==> config.mk <==
export PLATFORM = ihp-sg13g2
export DESIGN_NAME = uart_rx_op
export DESIGN_NICKNAME = d
export VERILOG_FILES = /design/src/rtl/uart_rx_op.sv
export SDC_FILE = /design/constraint.sdc
export NUM_CORES = 1
export LEC_CHECK = 0
export BUFFER_PORTS_ARGS = -buffer_cell sg13g2_buf_4
export CAP_MARGIN = 20
export CORE_ASPECT_RATIO = 1.25
export CORE_MARGIN = 20
export CORE_UTILIZATION = 42
export DETAILED_ROUTE_END_ITERATION = 16
export SLEW_MARGIN = 40
export SYNTH_ARGS = -nofsm -noshare
export SYNTH_HDL_FRONTEND = slang
export SYNTH_SLANG_ARGS = --single-unit
==> constraint.sdc <==
create_clock -name clk_i -period 1.86 [get_ports clk_i]
set_clock_uncertainty 0.15 [all_clocks]
set_input_delay 0.186 -clock clk_i [delete_from_list [all_inputs] [get_ports clk_i]]
set_output_delay 0.186 -clock clk_i [all_outputs]
set_load 0.005 [all_outputs]
==> src/rtl/uart_rx_op.sv <==
// UART receiver: oversampled 8-bit frame recovery with optional parity.
// Emits each byte with a one-cycle valid strobe and per-frame error flags.
module uart_rx_op #(
  parameter int CLKS_PER_BIT = 868,
  parameter bit VERIFY_ON    = 1'b0,
  parameter bit VERIFY_EVEN  = 1'b0
) (
  input  logic       clk_i,
  input  logic       resetn_i,
  input  logic       uart_rx_i,
  output logic [7:0] dataout_o,
  output logic       valid_o,
  output logic       parity_err_o,
  output logic       frame_err_o,
  output logic       uart_busy_o
);

  localparam int CW   = $clog2(CLKS_PER_BIT);
  localparam int HALF = CLKS_PER_BIT / 2;
  localparam logic [CW-1:0] LAST = CW'(CLKS_PER_BIT - 1);
  localparam logic [CW-1:0] MID  = CW'(HALF - 1);

  typedef enum logic [2:0] {
    IDLE, START, DATA, PARITY, STOP
  } state_t;

  state_t state_q, state_d;

  logic          rx_meta_q, rx_s_q, rx_q;
  logic [CW-1:0] cnt_q, cnt_d;
  logic [2:0]    bit_cnt_q, bit_cnt_d;
  logic [7:0]    shreg_q, shreg_d;
  logic          par_q, par_d;
  logic [7:0]    dout_q, dout_d;
  logic          valid_q, valid_d;
  logic          perr_q, perr_d;
  logic          ferr_q, ferr_d;
  logic          busy_q, busy_d;
  logic          exp_par;

  assign exp_par = VERIFY_EVEN ? (^shreg_q) : (~^shreg_q);

  always_ff @(posedge clk_i) begin
    if (!resetn_i) begin
      rx_meta_q <= 1'b1;
      rx_s_q    <= 1'b1;
      rx_q      <= 1'b1;
    end else begin
      rx_meta_q <= uart_rx_i;
      rx_s_q    <= rx_meta_q;
      rx_q      <= rx_s_q;
    end
  end

  always_ff @(posedge clk_i) begin
    if (!resetn_i) begin
      state_q   <= IDLE;
      cnt_q     <= '0;
      bit_cnt_q <= '0;
      shreg_q   <= '0;
      par_q     <= 1'b0;
      dout_q    <= '0;
      valid_q   <= 1'b0;
      perr_q    <= 1'b0;
      ferr_q    <= 1'b0;
      busy_q    <= 1'b0;
    end else begin
      state_q   <= state_d;
      cnt_q     <= cnt_d;
      bit_cnt_q <= bit_cnt_d;
      shreg_q   <= shreg_d;
      par_q     <= par_d;
      dout_q    <= dout_d;
      valid_q   <= valid_d;
      perr_q    <= perr_d;
      ferr_q    <= ferr_d;
      busy_q    <= busy_d;
    end
  end

  always_comb begin
    state_d   = state_q;
    cnt_d     = cnt_q;
    bit_cnt_d = bit_cnt_q;
    shreg_d   = shreg_q;
    par_d     = par_q;
    dout_d    = dout_q;
    valid_d   = 1'b0;
    perr_d    = perr_q;
    ferr_d    = ferr_q;
    busy_d    = busy_q;
    case (state_q)
      IDLE: begin
        if (rx_q && !rx_s_q) begin
          state_d = START;
          cnt_d   = '0;
          busy_d  = 1'b1;
        end
      end
      START: begin
        if (cnt_q == MID) begin
          cnt_d = '0;
          if (!rx_s_q) begin
            state_d   = DATA;
            bit_cnt_d = '0;
          end else begin
            state_d = IDLE;
            busy_d  = 1'b0;
          end
        end else begin
          cnt_d = cnt_q + CW'(1);
        end
      end
      DATA: begin
        if (cnt_q == LAST) begin
          cnt_d              = '0;
          shreg_d[bit_cnt_q] = rx_s_q;
          bit_cnt_d          = bit_cnt_q + 3'd1;
          if (bit_cnt_q == 3'd7) begin
            state_d = VERIFY_ON ? PARITY : STOP;
          end
        end else begin
          cnt_d = cnt_q + CW'(1);
        end
      end
      PARITY: begin
        if (cnt_q == LAST) begin
          cnt_d   = '0;
          par_d   = rx_s_q;
          state_d = STOP;
        end else begin
          cnt_d = cnt_q + CW'(1);
        end
      end
      STOP: begin
        // Leave at mid-stop so a back-to-back start edge is not missed
        if (cnt_q == LAST) begin
          cnt_d   = '0;
          dout_d  = shreg_q;
          valid_d = 1'b1;
          ferr_d  = ~rx_s_q;
          perr_d  = VERIFY_ON & (par_q != exp_par);
          state_d = IDLE;
          busy_d  = 1'b0;
        end else begin
          cnt_d = cnt_q + CW'(1);
        end
      end
      default: begin
        state_d = IDLE;
        busy_d  = 1'b0;
      end
    endcase
  end

  assign dataout_o    = dout_q;
  assign valid_o      = valid_q;
  assign parity_err_o = perr_q;
  assign frame_err_o  = ferr_q;
  assign uart_busy_o  = busy_q;

endmodule
After elaboration in Yosys (flattened, before gate mapping)
Cells that the tools add are included.
Cells by class
  eq/ne operators: 15
  div/mod/pow operators: 0
  multiplexer cells: 25
  reduce and logical (&&, ||, !) cells: 15
  multiply operators: 0
  $lt $le $gt $ge: 2
  add/subtract/negate cells: 2
  shift-type cells: 0
  bitwise gates (word level): 2
Operators with widths (number)
  $mux 10: 3
  $pmux 10 s3: 1
  $mux 3: 9
  $ne 2x2->1 const B: 8
  $pmux 3 s5: 1
  $add 10x1->10 const B: 1
  $eq 10x10->1 const B: 1
  $eq 10x9->1 const B: 1
  $bwmux 8: 1
  $reduce_and 2->1: 4
  $eq 3x2->1 const B: 2
  $eq 3x3->1 const B: 2
  $mux 1: 6
  $pmux 3 s2: 1
  $reduce_and 6->1: 1
  $reduce_and 5->1: 1
  $lt 3x4->1 const B: 1
  $pmux 1 s4: 1
  $reduce_and 4->1: 1
  $add 3x1->3 const B: 1
  $demux 1 s3: 1
  $eq 3x1->1 const B: 1
  $ge 3x1->1 const B: 1
  $logic_not 3->1: 1
  8 further kinds: 10
Storage, ports and cells
  ROM bits: 0
  RAM bits: 0
  logic and storage cells: 72
  register bits: 38
  memories: 0
  bits in latches: 0

Longest topological paths before layout
Gate-level depths: netlist (run 1).
  word-level depth: 5
  mapped depth: 8
  depth with buffers taken out: 6

Least setup slack after synthesis (run 1)
OpenSTA, ideal clock, no wires.
  path type: reg2reg
  start point: register cnt_q[2]
  end point: register shreg_q[1]
  buffers on the path: 0
  setup time: 0.117 ns
  required time: 1.593 ns
  path slack: 0.425 ns
  arrival time: 1.168 ns
  cell stages (with the launch flop): 7
  cells stage by stage: dfrbpq_1 or2_1 nor4_2 nand4_1 nor3_2 mux2_1 and2_1
On the way
  cells in the longest elaborated chain, start to end: 2
Ends and longest elaborated chain
  start: declaration: line 30  | logic [CW-1:0] cnt_q, cnt_d;
  start signal: assignment: line 69  | cnt_q <= cnt_d;
  $eq 10x10->1: line 115  | if (cnt_q == LAST) begin
  $reduce_and 2->1 (no line)
  end signal: assignment: line 71  | shreg_q <= shreg_d;
  end: declaration: line 32  | logic [7:0] shreg_q, shreg_d;
Every way passes these cells.
A chain may end at the register's enable or synchronous reset.

Worst setup path in the final report (run 1)
  start point: register cnt_q[0]
  end point: register shreg_q[0]
The elaborated chain is that of the path after synthesis.

==> flow_metrics.tcl, run 1 <==
set metrics [dict create \
    cts_tree "done" \
    clk_path_buf_depth 2 \
    wl_metal3_mm 2.223 \
    min_path_type "reg2reg" \
    syn_to_final_growth_pct 17.84 \
    slew_violations 0 \
    clk-insertion-delay-late_ps 220 \
    ys_top_cells_by_count "dfrbpq_1, nand2_1, nand2b_1, nor2_1, a21oi_1" \
    worst-endpoint-arrival_ps 1600 \
    stdcell_count 286 \
    num_tap_cells 0 \
    synth_top_area_share_pct 51.28 \
    wl_metal4_um 42 \
    syn-mean-instance-area_um2 16.58 \
    syn_area_um2 3631 \
    antenna_found_initial 0 \
    io_buffers 13 \
    ios 15 \
    core_um2 8114 \
    slew_headroom_pct 84.72 \
    post-route-drc-count 0 \
    vias_per_cell 5.224 \
    yosys_warnings 1 \
    grt_max_degree 9 \
    leakagePower_nw 256.4 \
    rsz0062_at_grt "false" \
    wl_mm 5.371 \
    gp_congestion 0.4735 \
    floorplan.rows 26 \
    worstMarginPinSlew_ps 383.0 \
    ys_seq_area_share_pct 51.28 \
    max-vdd-ir-drop_uv 3252 \
    worstPathCellList "nand2_2 -> nor4_2 -> nand3_1 -> nor4_1 -> mux2_1 -> and2_1" \
    drv_cap 0 \
    dpl.cell_count 272 \
    layout_worst_path_cycle_share_pct 87.84 \
    cp-end-kind "register" \
    dpl.hpwl_mm 4.129 \
    yosysTopAreaCell "dfrbpq_1" \
    muxShareOfSynthArea_pct 3.498 \
    synthFlopType "dfrbpq_1" \
    top_layer_used "Metal4" \
    setup_viol 0 \
    status "finished clean" \
    cts.sinks 38 \
    critPathKind "reg2reg" \
    fin_util_pct 52.73 \
    synth_cells 219 \
    die-area_um2 17730 \
    path_max_fanout 8 \
    grt_pass1_wl_mm 8.913 \
    wl_metal2_mm 3.104 \
    final_nets 289 \
    power_density_nw_per_um2 394.7 \
    synth_comb_area_leader "simple AND/OR/NAND/NOR gates" \
    grt_pass1_vias 1521 \
    fin_setup_tns_ps 0 \
    yosys.area_share.simple_pct 27.49 \
    drt_iter0_drc 83 \
    h-tree-depth 3 \
    ys_ff_latch 38 \
    drt-wirelength-per-cell_um 18.78 \
    synth-compound-area-share_pct 9.843 \
    clockRootBuffer "buf_4" \
    timing.fmax_mhz 612.1 \
    drv_fanout 0 \
    cts_made_buffers 9 \
    die_w_um 123.2 \
    clk_pin_slew_ps 40 \
    initial_core_util_pct 44.75 \
    fin_crit_ps 1634 \
    num_vias 1494 \
    start_kind "register" \
    globalRoute.totalOverflow 0 \
    hold_depth 1 \
    insertedDiodeCount 0 \
    yosysUniqueCellTypes 34 \
    firstDrtPassIters 4 \
    cpPeakStageDelay_ps 280 \
    critPathSlowestCell "nand3_1" \
    die_h_um 144.0 \
    required_ps 1820 \
    finalHoldViolations 0 \
    worst_hold_slack_ps 139.6 \
    synth_area_leaders "dfrbpq_1, nand2b_1, nand2_1" \
    reg2reg_depth 6 \
    grt_usage_pct 4.496 \
    ant_nets 0 \
    synthXorXnorAreaFrac_pct 3.598 \
    synth_most_common_cell "dfrbpq_1" \
    drive_gt1_share_pct 10.49 \
]
worst max-delay path: cells and delay by family (launching register included):
kind	cells	cell delay (ps)
mux	1	210
flops	1	270
simple gates	5	880
kinds of logic after synthesis:
logic type             count (synthesis)
XOR/XNOR                               9
AO/OA/AOI/OAI                         36
other                                  2
buffers and inverters                 18
flip-flops                            38
multiplexers                           7
AND/OR/NAND/NOR                      109
worst paths after layout:
check / from / endpoint / slack, ps
max: cnt_q[0] / shreg_q[0] / 230
min: rx_meta_q / rx_s_q / 140
max reg2reg: cnt_q[0] / shreg_q[0] / 230
min reg2reg: rx_meta_q / rx_s_q / 140
repair_timing:
action / in CTS / in global routing
setup endpoints to repair: 0 / 0
setup buffers: 0 / 0
hold buffers: 3 / 0
resized for setup: 0 / 0
endpoints found under the hold margin: 4 / 0
cell type report:
| type | instances | area, µm² |
|---|---|---|
| sequential | 38 | 1862 |
| clock buffer | 9 | 130.6 |
| inverter | 6 | 32.66 |
| tie | 39 | 283.0 |
| clock inverter | 2 | 10.89 |
| fill | 468 | 3836 |
| multi-input combinational | 161 | 1613 |
| timing repair buffer | 31 | 346.6 |
layer usage:
layer	global-route usage, %	vias to the layer above
Metal4	0	0
Metal5	0	-
Metal2	12.25	630
Metal3	6.606	4
Metal1	-	860
registers in the layout (all words and copies together) (netlist names), 3 cells and up:
signal	cells
bit_cnt_q	3
cnt_q	10
state_q	3
shreg_q	8
dataout_o	8
through the flow:
| stage | total power, W | setup slack, ps | instance area [µm²] |
|---|---|---|---|
| global route | 0.001755 | 133.8 | 4278 |
| finish | 0.001689 | 226.2 | 4278 |
| floorplan | 0.001309 | 424.8 | 3899 |
| detailed placement | 0.001333 | 253.3 | 4088 |
| global placement | 0.001334 | 283.3 | 4088 |
| CTS | 0.001699 | 238.1 | 4278 |
cells in the final DEF (no fill, tap or decap), types with 4 or more instances in the layout:
master / n
and3_1: 5
inv_1: 8
buf_4: 22
a21oi_1: 17
nor2_1: 18
nor2b_1: 5
nand2b_1: 18
nor3_1: 6
nand4_1: 4
xnor2_1: 7
dfrbpq_1: 38
tiehi: 38
mux2_1: 7
nand2_1: 22
and2_1: 13
buf_1: 15
o21ai_1: 11
report_power, final:
part	internal (W)	switching, W
clock network	0.000180	0.000183
registers	0.00114	0.0000261
logic	0.0000683	0.0000937
total	0.00139	0.000302
Power figures use the tool's default switching activity.
==> inputs of run 2 (changes only) <==
--- a/config.mk
+++ b/config.mk
@@ -8,8 +8,11 @@
 export BUFFER_PORTS_ARGS = -buffer_cell sg13g2_buf_4
 export CAP_MARGIN = 20
+export CELL_PAD_IN_SITES_DETAIL_PLACEMENT = 1
+export CELL_PAD_IN_SITES_GLOBAL_PLACEMENT = 1
 export CORE_ASPECT_RATIO = 1.25
 export CORE_MARGIN = 20
 export CORE_UTILIZATION = 42
 export DETAILED_ROUTE_END_ITERATION = 16
+export PLACE_DENSITY_LB_ADDON = 0.1
 export SLEW_MARGIN = 40
 export SYNTH_ARGS = -nofsm -noshare
==> constraint.sdc (replaced) <==
create_clock -name clk_i -period 1.86 [get_ports clk_i]
set_clock_uncertainty 0.15 [all_clocks]
set_input_delay 0.465 -clock clk_i [delete_from_list [all_inputs] [get_ports clk_i]]
set_output_delay 0.465 -clock clk_i [all_outputs]
set_load 0.005 [all_outputs]
==> run 2 against run 1 <==
  * First-iteration DRC count shrank 16%
  * Total power rose by 0.55%
  * Sequential cell count unchanged
  * Sequential share of layout area rose by 0.28 points
  * Worst setup slack got worse by 59 ps
  * Non-clock buffer count did not move
  * Register-to-register slack got worse by 60 ps
  * Utilization decreased by 0.34 points
  * Combinational power rose by 6%
  * Critical path depth stayed put
  * Clock power hardly changed
==> flow_metrics.tcl, run 2 (synthesis results as in run 1) <==
set metrics [dict create \
    status "finished clean" \
    layout_worst_path_cycle_share_pct 91.01 \
    max-vdd-ir-drop_uv 4161 \
    setup_viol 0 \
    largest_reg_flops 10 \
    layout_common_cells "dfrbpq_1, tiehi, nand2_1, buf_4" \
    post-cts-setup-buffers 0 \
    syn_to_final_growth_pct 17.09 \
    stdcell_count 286 \
    floorplan.rows 26 \
    start_kind "register" \
    gp_congestion 0.4736 \
    post-route-drc-count 0 \
    worst-endpoint-arrival_ps 1660 \
    slew_violations 0 \
    cp-end-kind "register" \
    regMostFlops "cnt_q" \
    critPathKind "reg2reg" \
    drv_fanout 0 \
    critPathSlowestCell "nand3_1" \
    grt_max_degree 9 \
    dpl.cell_count 275 \
    regArea_um2 1862 \
    clockRootBuffer "buf_4" \
    path_buf_inv 0 \
    cts_made_buffers 9 \
    slew_headroom_pct 85.15 \
    drt_iter0_drc 70 \
    finalHoldViolations 0 \
    fillers 589 \
    fin_util_pct 52.39 \
    die-area_um2 17730 \
    clk-insertion-delay-late_ps 230 \
    final_nets 289 \
    power_density_nw_per_um2 399.4 \
    timing.fmax_mhz 590.7 \
    initial_core_util_pct 44.75 \
    rsz0062_at_grt "false" \
    hold_buffers 0 \
    firstDrtPassIters 4 \
    vias_per_cell 5.462 \
    drt-wirelength-per-cell_um 21.63 \
    cts_resized 0 \
    drive_gt1_share_pct 10.49 \
    worstPathCellList "nand2_2 -> nor4_2 -> nand3_1 -> nor4_1 -> mux2_1 -> and2_1" \
    num_tap_cells 0 \
    path_max_fanout 8 \
    cts_tree "done" \
    fin_crit_ps 1693 \
    multiInputGateArea_um2 1613 \
    cpPeakStageDelay_ps 340 \
    ant_nets 0 \
    insertedDiodeCount 0 \
    leakagePower_nw 226.3 \
    core_um2 8114 \
    required_ps 1830 \
    die_h_um 144.0 \
    drv_cap 0 \
    worstMarginPinSlew_ps 372.2 \
    ios 15 \
    globalRoute.totalOverflow 0 \
    crit_family "simple AND/OR/NAND/NOR gates" \
    grt_pass1_wl_mm 10.30 \
    worst_hold_slack_ps 129.4 \
    antenna_found_initial 0 \
    clk_path_buf_depth 2 \
    grt_pass1_vias 1661 \
    die_w_um 123.2 \
    io_buffers 13 \
    fin_setup_tns_ps 0 \
    wl_mm 6.186 \
    cts.sinks 38 \
    dpl.hpwl_mm 4.832 \
    clk_pin_slew_ps 40 \
    grt_usage_pct 5.354 \
    min_path_type "reg2reg" \
    h-tree-depth 3 \
    num_vias 1562 \
]
==> run 2: layout make-up <==
class,instances,share of cell area (%)
clock buffer,9,3.073
clock inverter,2,0.2561
inverter,6,0.7682
multi-input combinational,161,37.94
sequential,38,43.79
tie,39,6.658
timing repair buffer,31,7.512
==> run 2: through the flow <==
stage | power, W | instance area, µm² | setup slack, ps
global placement | 0.001344 | 4110 | 227.8
detailed placement | 0.001345 | 4110 | 201.4
finish | 0.001698 | 4251 | 167.2
CTS | 0.001715 | 4251 | 184.4
floorplan | 0.001309 | 3899 | 424.8
global route | 0.001781 | 4251 | 33.78
==> run 2: power by group <==
group,total [W],internal (W),switching [W]
logic,0.000171,0.0000692,0.000101
clock network,0.000366,0.000180,0.000186
registers,0.00116,0.00114,0.0000239
==> run 2: worst paths after layout <==
kind,startpoint,endpoint,slack [ps],cells after the start
hold / removal,rx_meta_q,rx_s_q,130,1
setup reg to reg,cnt_q[0],shreg_q[0],170,6
setup / recovery,cnt_q[0],shreg_q[0],170,6
hold reg to reg,rx_meta_q,rx_s_q,130,1
==> run 2: metal layers <==
layer   wire length, µm  vias to the layer above  track usage, %
Metal1                -                      860               -
Metal2             3591                      684           15.25
Metal3             2468                       18           7.395
Metal4              127                        0               0
Metal5                0                        -               0
==> inputs of run 3 (changes only) <==
Clock period 1.86 ns to 1.55 ns, I/O delays scaled along.
==> run 3 against run 2 <==
  * Sequential power rose by 20%
  * Design area grew 4.2%
  * Non-clock buffer count grew 15
  * Largest cell class unchanged
==> flow_metrics.tcl, run 3 (synthesis results as in run 1) <==
set metrics [dict create \
    leakagePower_nw 216.3 \
    cpMostUsedCell "buf_1" \
    reg2reg_depth 8 \
    critPathSlowestCell "nor4_2" \
    fin_setup_tns_ps 0 \
    drv_cap 0 \
    insertedDiodeCount 0 \
    io_buffers 13 \
    r2r_setup_slack_ps 70 \
    largest_reg_flops 10 \
    post-route-drc-count 0 \
    num_tap_cells 0 \
    final_nets 304 \
    r2r_end "state_q[0]" \
    drv_fanout 0 \
    timing.fmax_mhz 676.8 \
    floorplan.rows 26 \
    die_w_um 123.2 \
    core_um2 8114 \
    worstPathCellList "or2_1 -> nor4_2 -> buf_1 -> a22oi_1 -> a221oi_1 -> buf_2 -> buf_1 -> o21ai_1" \
    wl_metal3_mm 2.483 \
    final_common_cell "tiehi" \
    drt_iter0_drc 64 \
    hold_depth 1 \
    regMostFlops "cnt_q" \
    holdPathEnd "rx_s_q" \
    dpl.cell_count 282 \
    slew_headroom_pct 90.24 \
    h-tree-depth 3 \
    firstDrtPassIters 4 \
    dpl.hpwl_mm 4.820 \
    status "finished clean" \
    drt-wirelength-per-cell_um 21.40 \
    ant_nets 0 \
    wl_mm 6.441 \
    hold_buffers 0 \
    worst-endpoint-arrival_ps 1440 \
    cpPeakStageDelay_ps 230 \
    clockRootBuffer "buf_4" \
    fillers 580 \
    die-area_um2 17730 \
    drive_gt1_share_pct 13.95 \
    hold_start "rx_meta_q" \
    stdcell_count 301 \
    syn_to_final_growth_pct 21.99 \
    cts.sinks 38 \
    setup_viol 0 \
    ios 15 \
    cts_made_buffers 9 \
    critPathKind "reg2reg" \
    max-vdd-ir-drop_uv 7806 \
    power_density_nw_per_um2 466.2 \
    cts_tree "done" \
    fin_crit_ps 1478 \
    final_area_um2 4429 \
    layout_worst_path_cycle_share_pct 95.33 \
    cp-end-kind "register" \
    wl_metal4_um 152 \
    layout_common_cells "tiehi, dfrbpq_1, buf_1" \
    grt_pass1_vias 1771 \
    clk_pin_slew_ps 40 \
    clk-insertion-delay-late_ps 230 \
    num_vias 1649 \
    start_kind "register" \
    grt_max_degree 9 \
    dpl-instance-area_um2 4179 \
    wl_metal2_mm 3.806 \
    initial_core_util_pct 44.75 \
    globalRoute.totalOverflow 0 \
    gp_congestion 0.4734 \
    worst_hold_slack_ps 117.5 \
    clk_path_buf_depth 2 \
    vias_per_cell 5.478 \
    antenna_found_initial 0 \
    path_max_fanout 6 \
    required_ps 1510 \
    worstMarginPinSlew_ps 244.7 \
    grt_usage_pct 5.354 \
    finalHoldViolations 0 \
    die_h_um 144.0 \
    slew_violations 0 \
    grt_pass1_wl_mm 10.61 \
    min_path_type "reg2reg" \
    r2r-start "cnt_q[2]" \
]
-- run 3: cell count changes in the layout (fill, tap and decap cells not counted), moves of 2 or more --
cell	delta
buf_1	+10
buf_2	+3
dfrbpq_1	-3
dfrbpq_2	+3
nor4_1	-2
nor4_2	+2
-- run 3: worst max path at each step --
stage | start | to | slack (ps) | cells after the start
6_report | cnt_q[2] | state_q[0] | 70 | 8
5_1_grt | cnt_q[2] | uart_busy_o | -40 | 8
2_1_floorplan | cnt_q[2] | shreg_q[1] | 110 | 6
3_3_place_gp | cnt_q[2] | shreg_q[0] | 30 | 7
3_5_place_dp | cnt_q[2] | shreg_q[0] | 30 | 7
4_1_cts | cnt_q[6] | shreg_q[0] | 5 | 7
-- run 3: repair_timing --
action	in CTS	in global routing
pin swaps	1	5
setup buffers	1	7
resized for setup	0	11
hold endpoints to repair	0	0
endpoints found under the setup margin	1	23
-- run 3: worst max-delay path: cells and delay by family, from the launching register on --
kind | cells | cell delay (ps)
AO/OA/AOI/OAI | 3 | 310
buffers and inverters | 3 | 360
flip-flops | 1 | 180
AND/OR/NAND/NOR | 2 | 360
-- run 3: power breakdown --
group,switching (W),total (W),internal (W)
combinational,0.000138,0.000234,0.0000952
sequential,0.0000234,0.00139,0.00137
clock,0.000225,0.000442,0.000216
total,0.000387,0.00206,0.00168
-- run 3: area by class of cell --
class	count	area, µm²	area share, %
clock buffer	9	130.6	2.950
clock inverter	2	10.89	0.2458
inverter	6	32.66	0.7374
multi-input combinational	161	1647	37.20
sequential	38	1867	42.15
tie	39	283.0	6.391
timing repair buffer	46	457.2	10.32
-- run 3: through the flow --
stage	utilization (%)	total power (W)	worst slack [ps]
detailed placement	51.50	0.001623	26.32
finish	54.58	0.002065	72.45
CTS	53.33	0.002067	5.052
global route	54.58	0.002154	-35.56
floorplan	-	0.001570	114.8
global placement	51.50	0.001619	33.32
-- run 3: layer usage --
layer | up-vias | track usage [%] | part of all wire [%]
Metal1 | 894 | - | -
Metal2 | 731 | 15.00 | 59
Metal3 | 24 | 7.533 | 39
Metal4 | 0 | 0.05556 | 2.4
Metal5 | - | 0 | 0
